**src/rtl/ram_arb_pkg.sv**
```systemverilog
// Shared types and defaults for the two-requester RAM arbiter.
// Build option: RAM_ARB_FIXED_PRIO_EN selects fixed priority (requester 0) instead of round-robin.
package ram_arb_pkg;

    localparam int unsigned DATA_WIDTH_DEF = 32;
    localparam int unsigned ADDR_WIDTH_DEF = 7;

    typedef enum logic [1:0] {
        ARB   = 2'd0,
        LOCK0 = 2'd1,
        LOCK1 = 2'd2
    } arb_state_e;

    typedef logic req_id_t;

    localparam req_id_t REQ0 = 1'b0;
    localparam req_id_t REQ1 = 1'b1;

endpackage

```
**src/rtl/rr_grant2.sv**
```systemverilog
// Two-input combinational grant: picks among eligible valid requesters, breaking ties
// against the last granted requester.
module rr_grant2
    import ram_arb_pkg::*;
(
    input  logic [1:0] valid,
    input  logic [1:0] elig,
    input  req_id_t    last_grant,
    output logic [1:0] gnt_c,
    output req_id_t    gnt_id_c
);

    logic [1:0] cand;

    always_comb begin
        cand     = valid & elig;
        gnt_c    = 2'b00;
        gnt_id_c = REQ0;
        unique case (cand)
            2'b01: gnt_c = 2'b01;
            2'b10: begin
                gnt_c    = 2'b10;
                gnt_id_c = REQ1;
            end
            2'b11: begin
                if (last_grant == REQ1) begin
                    gnt_c = 2'b01;
                end else begin
                    gnt_c    = 2'b10;
                    gnt_id_c = REQ1;
                end
            end
            default: ;
        endcase
    end

endmodule

```
**src/rtl/ram_arbiter.sv**
```systemverilog
// Arbiter/sequencer in front of a single-port synchronous RAM with two valid/ready clients.
// Build option: RAM_ARB_FIXED_PRIO_EN gives requester 0 fixed priority on ties (no last_grant state).
module ram_arbiter
    import ram_arb_pkg::*;
#(
    parameter int unsigned DATA_WIDTH = DATA_WIDTH_DEF,
    parameter int unsigned ADDR_WIDTH = ADDR_WIDTH_DEF,
    parameter int unsigned MAX_BURST  = 8
) (
    input  logic                  clk,
    input  logic                  reset,

    input  logic                  req0_valid,
    output logic                  req0_ready,
    input  logic                  req0_we,
    input  logic [ADDR_WIDTH-1:0] req0_addr,
    input  logic [DATA_WIDTH-1:0] req0_wdata,
    input  logic                  req0_lock,

    input  logic                  req1_valid,
    output logic                  req1_ready,
    input  logic                  req1_we,
    input  logic [ADDR_WIDTH-1:0] req1_addr,
    input  logic [DATA_WIDTH-1:0] req1_wdata,
    input  logic                  req1_lock,

    output logic                  rsp0_valid,
    output logic                  rsp1_valid,
    output logic [DATA_WIDTH-1:0] rsp_rdata,

    output logic                  mem_we,
    output logic [ADDR_WIDTH-1:0] mem_address,
    output logic [DATA_WIDTH-1:0] mem_d,
    input  logic [DATA_WIDTH-1:0] mem_q
);

    localparam int unsigned    CNT_W   = $clog2(MAX_BURST + 1);
    localparam logic [CNT_W-1:0] CNT_MAX = CNT_W'(MAX_BURST);
    localparam bit             LOCK_EN = (MAX_BURST > 1);

    arb_state_e       state, state_nxt;
    logic [CNT_W-1:0] burst_cnt, burst_cnt_nxt;
    logic [1:0]       elig;
    logic [1:0]       gnt;
    req_id_t          gnt_id;
    req_id_t          arb_last;
    logic             gnt_lock;

    // Only the lock owner may be granted while a burst is open.
    always_comb begin
        elig = 2'b11;
        case (state)
            LOCK0:   elig = 2'b01;
            LOCK1:   elig = 2'b10;
            default: elig = 2'b11;
        endcase
    end

`ifdef RAM_ARB_FIXED_PRIO_EN
    // Pretending requester 1 went last makes requester 0 win every tie.
    assign arb_last = REQ1;
`else
    req_id_t last_grant, last_grant_nxt;

    always_comb begin
        last_grant_nxt = last_grant;
        if (|gnt) begin
            last_grant_nxt = gnt_id;
        end
    end

    always_ff @(posedge clk or posedge reset) begin
        if (reset) begin
            last_grant <= REQ1;
        end else begin
            last_grant <= last_grant_nxt;
        end
    end

    assign arb_last = last_grant;
`endif

    rr_grant2 u_grant (
        .valid      ({req1_valid, req0_valid}),
        .elig       (elig),
        .last_grant (arb_last),
        .gnt_c      (gnt),
        .gnt_id_c   (gnt_id)
    );

    always_ff @(posedge clk or posedge reset) begin
        if (reset) begin
            state     <= ARB;
            burst_cnt <= '0;
        end else begin
            state     <= state_nxt;
            burst_cnt <= burst_cnt_nxt;
        end
    end

    // Burst sequencing: enter on a locked beat, leave on unlock, cap or owner going idle.
    always_comb begin
        state_nxt     = state;
        burst_cnt_nxt = burst_cnt;
        gnt_lock      = (gnt_id == REQ1) ? req1_lock : req0_lock;
        case (state)
            ARB: begin
                if ((|gnt) && gnt_lock && LOCK_EN) begin
                    state_nxt     = (gnt_id == REQ1) ? LOCK1 : LOCK0;
                    burst_cnt_nxt = CNT_W'(1);
                end
            end
            LOCK0, LOCK1: begin
                if (!(|gnt)) begin
                    state_nxt     = ARB;
                    burst_cnt_nxt = '0;
                end else if (!gnt_lock || (burst_cnt + CNT_W'(1)) == CNT_MAX) begin
                    state_nxt     = ARB;
                    burst_cnt_nxt = '0;
                end else begin
                    burst_cnt_nxt = burst_cnt + CNT_W'(1);
                end
            end
            default: begin
                state_nxt     = ARB;
                burst_cnt_nxt = '0;
            end
        endcase
    end

    assign req0_ready = gnt[0];
    assign req1_ready = gnt[1];

    // RAM pins follow the winner in the grant cycle; idle pins are held at zero.
    always_comb begin
        mem_we      = 1'b0;
        mem_address = '0;
        mem_d       = '0;
        if (gnt[0]) begin
            mem_we      = req0_we;
            mem_address = req0_addr;
            mem_d       = req0_wdata;
        end else if (gnt[1]) begin
            mem_we      = req1_we;
            mem_address = req1_addr;
            mem_d       = req1_wdata;
        end
    end

    always_ff @(posedge clk or posedge reset) begin
        if (reset) begin
            rsp0_valid <= 1'b0;
            rsp1_valid <= 1'b0;
        end else begin
            rsp0_valid <= gnt[0] & ~req0_we;
            rsp1_valid <= gnt[1] & ~req1_we;
        end
    end

    // RAM output is already registered, so read data passes straight through in the response cycle.
    assign rsp_rdata = (rsp0_valid | rsp1_valid) ? mem_q : '0;

    a_one_grant: assert property (@(posedge clk) disable iff (reset)
        $onehot0({req1_ready, req0_ready}));
    a_rdy0_valid: assert property (@(posedge clk) disable iff (reset) req0_ready |-> req0_valid);
    a_rdy1_valid: assert property (@(posedge clk) disable iff (reset) req1_ready |-> req1_valid);
    a_cnt_bound: assert property (@(posedge clk) disable iff (reset) burst_cnt <= CNT_MAX);

endmodule

```
**config.mk**
```make
export PLATFORM = asap7
export DESIGN_NAME = ram_arbiter
export DESIGN_NICKNAME = d
export VERILOG_FILES = /design/src/rtl/ram_arb_pkg.sv /design/src/rtl/rr_grant2.sv /design/src/rtl/ram_arbiter.sv
export SDC_FILE = /design/constraint.sdc
export NUM_CORES = 1
export LEC_CHECK = 0
export ABC_AREA = 1
export CAP_MARGIN = 30
export CORE_MARGIN = 1
export CORE_UTILIZATION = 60
export CORNER = BC
export CTS_BUF_LIST = BUFx8_ASAP7_75t_R
export DETAILED_ROUTE_END_ITERATION = 10
export DONT_BUFFER_PORTS = 1
export PLACE_DENSITY = 0.77
export SYNTH_ARGS = -nofsm -noshare
export SYNTH_HDL_FRONTEND = slang
export SYNTH_HIERARCHICAL = 1
export SYNTH_MINIMUM_KEEP_SIZE = 0
export SYNTH_SLANG_ARGS = --single-unit
```
**constraint.sdc**
```tcl
# times in ps, capacitances in fF
create_clock -name clk -period 660 [get_ports clk]
set_input_delay 66 -clock clk [delete_from_list [all_inputs] [get_ports clk]]
set_output_delay 66 -clock clk [all_outputs]
set_load 2 [all_outputs]
```
=== Word level (Yosys, flattened, before mapping) ===
Cells that the tools add are included.

* Multiplexer cells: 22
* Reductions and logical operators: 7
* Bitwise logic cells: 6
* Equality and inequality tests: 8
* $add $sub $neg: 1

{| class="wikitable"
|+ Operators by type and width
! kind !! count
|-
| 2-to-1 mux 32 bit || 3
|-
| 2-to-1 mux 7 bit || 2
|-
| 2-to-1 mux 4 bit || 3
|-
| 2-to-1 mux 2 bit || 5
|-
| case mux 2 bit (2 select lines) || 2
|-
| case mux 4 bit (2 select lines) || 1
|-
| == test 2 bit (second input constant) || 3
|-
| case mux 2 bit (3 select lines) || 1
|-
| adder 4 x 1 -> 4 bit (second input constant) || 1
|-
| == test 2 x 1 -> 1 bit (second input constant) || 2
|-
| == test 4 bit (second input constant) || 1
|-
| 2-to-1 mux 1 bit || 4
|-
| OR reduction 2 bit || 2
|-
| != test 3 bit (second input constant) || 1
|-
| AND 1 bit || 2
|-
| AND 2 bit || 1
|-
| zero test 2 bit || 1
|-
| != test 2 bit (second input constant) || 1
|-
| inverter 1 bit || 2
|-
| case mux 1 bit (2 select lines) || 1
|-
| AND reduction 2 bit || 1
|-
| logical AND 1 bit || 1
|-
| zero test 1 bit || 1
|-
| logical OR 1 bit || 1
|-
| bitwise OR 1 bit || 1
|}

* Input port bits: 118
* Flip-flop bits (word level): 9
* Output and inout port bits: 76

=== Logic depth before layout (Yosys ltp) ===
* Depth in word-level cells: 11
* Mapped depth: 11

=== Hierarchy ===
Netlist, hierarchy kept.

{| class="wikitable"
|+ By module, submodules not included
! module !! sequential area each (sq um) !! cells an instance !! times used !! area each (sq um)
|-
| ram_arbiter || 3.412 || 146 || 1 || 17.409
|-
| rr_grant2 || 0.000 || 8 || 1 || 0.816
|}

=== Worst setup path before layout ===
OpenSTA, ideal clock, no wires.

* Path type: flip-flop to output port
* From: register state[1]
* To: output mem_address[0]
* Stages on the path, launching flop included: 11
* Path buffers: 3
* Path slack: 377.4 ps
* Data arrival time: 216.6 ps
* Cells stage by stage: DFFASRHQNx1 > INVx3 > NAND2x1 > AND2x4 > AOI21x1 > BUFx2 > INVx2 > NOR2x1 > BUFx2 > BUFx2 > AO22x1

* Cells in the longest elaborated chain, start to end: 7
* Elaborated cells between the ends (all ways): 10
* Those cells by class: eq/ne: 5; mux: 4; bitwise: 1

{| class="wikitable"
|+ RTL lines
! item !! line !! text
|-
| start: declaration || ram_arbiter.sv:41 || <nowiki>arb_state_e state, state_nxt;</nowiki>
|-
| start signal: assignment || ram_arbiter.sv:96 || <nowiki>state <= state_nxt;</nowiki>
|-
| == test 2 bit / == test 2 x 1 -> 1 bit (equally long branches) || ram_arbiter.sv:52 || <nowiki>case (state)</nowiki>
|-
| case mux 2 bit (2 select lines) (*) || ram_arbiter.sv:52 ||
|-
| via elig[0] || ram_arbiter.sv:43 || <nowiki>logic [1:0] elig;</nowiki>
|-
| AND 2 bit (*) || rr_grant2.sv:16 || <nowiki>cand = valid & elig;</nowiki>
|-
| == test 2 bit / == test 2 x 1 -> 1 bit (equally long branches) || rr_grant2.sv:19 || <nowiki>unique case (cand)</nowiki>
|-
| case mux 2 bit (3 select lines) (*) || rr_grant2.sv:19 ||
|-
| via req1_ready || ram_arbiter.sv:21 || <nowiki>output logic req1_ready,</nowiki>
|-
| 2-to-1 mux 7 bit (*) || ram_arbiter.sv:143 || <nowiki>end else if (gnt[1]) begin</nowiki>
|-
| 2-to-1 mux 7 bit (*) || ram_arbiter.sv:139 || <nowiki>if (gnt[0]) begin</nowiki>
|-
| end: declaration || ram_arbiter.sv:32 || <nowiki>output logic [ADDR_WIDTH-1:0] mem_address,</nowiki>
|}

The timed path passes the listed nets; every way through them passes the cells marked *.

=== Worst setup path after layout ===
* From: register state[0]
* To: output mem_d[25]

* Elaborated cells between the ends (all ways): 10
* Those cells by class: eq/ne: 5; mux: 4; bitwise: 1

{| class="wikitable"
|+ RTL lines
! item !! line !! text
|-
| == test 2 bit / == test 2 x 1 -> 1 bit (equally long branches) || ram_arbiter.sv:52 ||
|-
| case mux 2 bit (2 select lines) (*) || ram_arbiter.sv:52 ||
|-
| via elig[1] || ram_arbiter.sv:43 ||
|-
| AND 2 bit (*) || rr_grant2.sv:16 ||
|-
| == test 2 bit / == test 2 x 1 -> 1 bit (equally long branches) || rr_grant2.sv:19 ||
|-
| case mux 2 bit (3 select lines) (*) || rr_grant2.sv:19 ||
|-
| via req0_ready || ram_arbiter.sv:14 || <nowiki>output logic req0_ready,</nowiki>
|-
| 2-to-1 mux 32 bit (*) || ram_arbiter.sv:139 ||
|-
| end: declaration || ram_arbiter.sv:33 || <nowiki>output logic [DATA_WIDTH-1:0] mem_d,</nowiki>
|}

Marked as above.

==> flow_metrics.py <==
metrics = {
    "cts": {
        "cts_resized": 0,
        "cts.sinks": 9,
        "cts_made_buffers": 3,
        "clk_pin_slew_worst_paths_ps": 8,
        "cts_tree": "done",
        "cts_hold_buf": 0,
        "postCtsSetupBuffers": 0,
        "htree_levels": 1,
        "clk_path_buf_depth": 2,
        "ctsRootBufferMaster": "BUFx8",
        "clock_latency_ps": 32,
    },
    "pwr": {
        "vdd_drop_max_v": 0.004130,
        "internal_power_uw": 96.59,
        "finalPower_uw": 192.1,
        "p_leak_nw": 9.760,
        "powerDensity_nw_per_um2": 9891,
        "power_frac_comb": 0.690,
        "p_seq_frac": 0.162,
        "switching_share": 0.4971,
        "netSwitchingPower_uw": 95.49,
        "pwr-share-clk": 0.149,
    },
    "logic_synthesis": {
        "ys_seq_elements": 9,
        "synth_cell_types": 25,
        "yosys.area_share.xor_xnor": 0.01760,
        "synthesis.area_um2": 18.23,
        "synth-seq-area-share": 0.1872,
        "synth_comb_area_leader": "compound AO/OA/AOI/OAI gates",
        "netlist_top_cells_count": "AO22x1 (39), OA21x2 (32), BUFx2 (15)",
        "synthArstFlopShare": 1.000,
        "synth_fa_ha_area_frac": 0,
        "synthTopCellsByArea": "AO22x1 (28%), DFFASRHQNx1 (19%), OA21x2 (18%)",
        "synth.most_common_cell": "AO22x1",
        "synth_top_area_frac": 0.2808,
        "ys.warnings.count": 33,
        "synth_top_cell_by_area": "AO22x1",
        "synth_compound_area_frac": 0.5216,
        "synthSimpleGateAreaFrac": 0.1648,
        "avgSynthCellArea_um2": 0.1183,
        "postSynthCellCount": 154,
        "synth_flop_cell": "DFFASRHQNx1",
    },
    "critical_path": {
        "cp_data_required_time_ps": 594,
        "crit_start": "state[0]$_DFFE_PP0P_",
        "start_kind": "flip-flop",
        "path_max_fanout": 39,
        "arrival_ps": 286,
        "reg2reg_from": "state[1]$_DFFE_PP0P_",
        "crit_path_end_kind": "output pin",
        "setup.worst_path.class": "reg2out",
    },
    "detailed_routing": {
        "drt-pass1-iter-count": 4,
        "routed-wl-m4_um": 203,
        "drtIter0Drc": 22,
        "wl_um": 706,
        "drc": 0,
        "ant_nets": 0,
        "wl_m2_um": 178,
        "viasPerCell": 8.719,
        "via_count": 1674,
        "wire_per_inst_um": 3.677,
        "wl_m3_um": 233,
    },
    "outcome": {
        "status": "complete, no violations",
    },
    "layout": {
        "fillCellCount": 169,
        "areaGrowthSynthToFinish_pct": 6.560,
        "diodes": 0,
        "nNetsFinal": 271,
        "drive_above_1_share": 0.3487,
    },
    "timing": {
        "hold_viol": 0,
        "fmax_mhz": 2840,
        "setup_viol": 0,
        "timing.final.ws_setup_ps": 307.9,
        "worst_slew_pin_slew_ps": 163.0,
        "relSlewSlack": 0.4905,
        "slew_viol_final": 0,
        "post-route-period-util": 0.5335,
        "final.setup_skew_ps": 1.095,
        "whs_ps": 29.13,
        "fin_crit_ps": 352.1,
        "rsz0062_at_grt": "false",
        "tns_ps": 0,
    },
    "flow_run": {
        "maxCapViolations": 0,
    },
    "die": {
        "pin_count": 194,
        "dieArea_um2": 56.42,
        "fp.dieW_um": 7.511,
        "rows": 20,
        "die_h_um": 7.511,
        "initial_core_util": 0.6188,
        "core_area_um2": 29.45,
    },
    "placement": {
        "io_buffers": 0,
        "place.gp.congestion": 0.6187,
        "dp_hpwl_um": 637.2,
        "preCtsSetupSlack_ps": 349.8,
    },
    "global_routing": {
        "track_usage": 0.1437,
        "grt_pass1_wl_um": 995,
        "gr-total-overflow": 0,
        "grt_pass1_vias": 1583,
        "grt_max_degree": 40,
    },
    "min_path": {
        "hold_path.class": "in2reg",
        "hold_start": "req1_we",
    },
}
[power groups by stage]
| stage | combinational, mW | clock [mW] | sequential, mW |
|---|---|---|---|
| after floorplan | 0.124 | 0 | 0.0305 |
| after global placement | 0.129 | 0 | 0.0309 |
| after detailed placement | 0.132 | 0 | 0.0313 |
| after CTS | 0.133 | 0.0286 | 0.0311 |
| after global routing | 0.138 | 0.0294 | 0.0314 |
| final | 0.132 | 0.0286 | 0.0311 |
[cells by family after synthesis]
group	Yosys count
compound gates	81
simple gates	29
other cells	1
xor+xnor	2
buf+inv	32
flops	9
[state kept, by name, summed over array words and instances (netlist names)]
register / flops
burst_cnt: 4
state: 2
arb_last: 1
rsp0_valid: 1
rsp1_valid: 1
[through the flow]
step | std cells | instance area (um2) | utilization
2_1_floorplan | 162 | 18.57 | -
3_3_place_gp | 187 | 18.65 | 0.6332
3_5_place_dp | 188 | 18.85 | 0.6401
4_1_cts | 192 | 19.42 | 0.6594
5_1_grt | 192 | 19.42 | 0.6594
6_report | 192 | 19.42 | 0.6594
[final cells by class]
type,instances,area [um2],area share
Timing Repair Buffer,1,0.2041,0.01051
Tap cell,40,1.166,0.06006
Clock inverter,1,0.04374,0.002252
Sequential cell,9,3.412,0.1757
Multi-Input combinational cell,112,12.83,0.6607
Tie cell,9,0.3937,0.02027
Clock buffer,3,0.5249,0.02703
Inverter,17,0.8456,0.04354
[cells in the final DEF, fill, tap and decap left out]
master,n
DFFASRHQNx1,9
INVx1,14
AOI21x1,4
XNOR2x2,1
BUFx10,1
OAI21x1,1
OAI22x1,1
OA211x2,1
OA21x2,32
AND2x4,2
XOR2x2,1
OR4x1,3
NAND2x1,8
NAND2x2,3
INVx4,1
INVx3,1
NAND3x1,1
BUFx8,3
NOR2x2,1
TIEHIx1,9
AO21x1,2
AO22x1,39
INVx2,2
NOR2x1,8
AO21x2,1
AND2x2,3
[metal layers]
layer / track usage / part of all wire / vias to the layer above
M6: 0.01351 / 0.011 / 0
M1: - / - / 544
M7: 0 / 0 / -
M3: 0.1995 / 0.33 / 261
M2: 0.2390 / 0.25 / 772
M4: 0.2009 / 0.29 / 87
M5: 0.08889 / 0.12 / 10
[worst paths after layout]
check | end | slack [ps] | depth (start not counted)
max reg2reg | state[0]$_DFFE_PP0P_ | 417 | 9
max | mem_d[25] | 308 | 6
min | rsp1_valid$_DFF_PP0_ | 29 | 1
min reg2reg | burst_cnt[3]$_DFFE_PP0P_ | 40 | 1
min in group asynchronous | burst_cnt[2]$_DFFE_PP0P_ | 34 | 1
max in group asynchronous | arb_last$_DFFE_PP1P_ | 596 | 1
[critical path, stage by stage (launching register included)]
cell and delay [ps]:
DFFASRHQNx1 51, INVx2 13, NAND2x1 13, AND2x4 17
AOI21x1 32, NOR2x1 69, AO22x1 46
(Power assumes the default switching activity.)
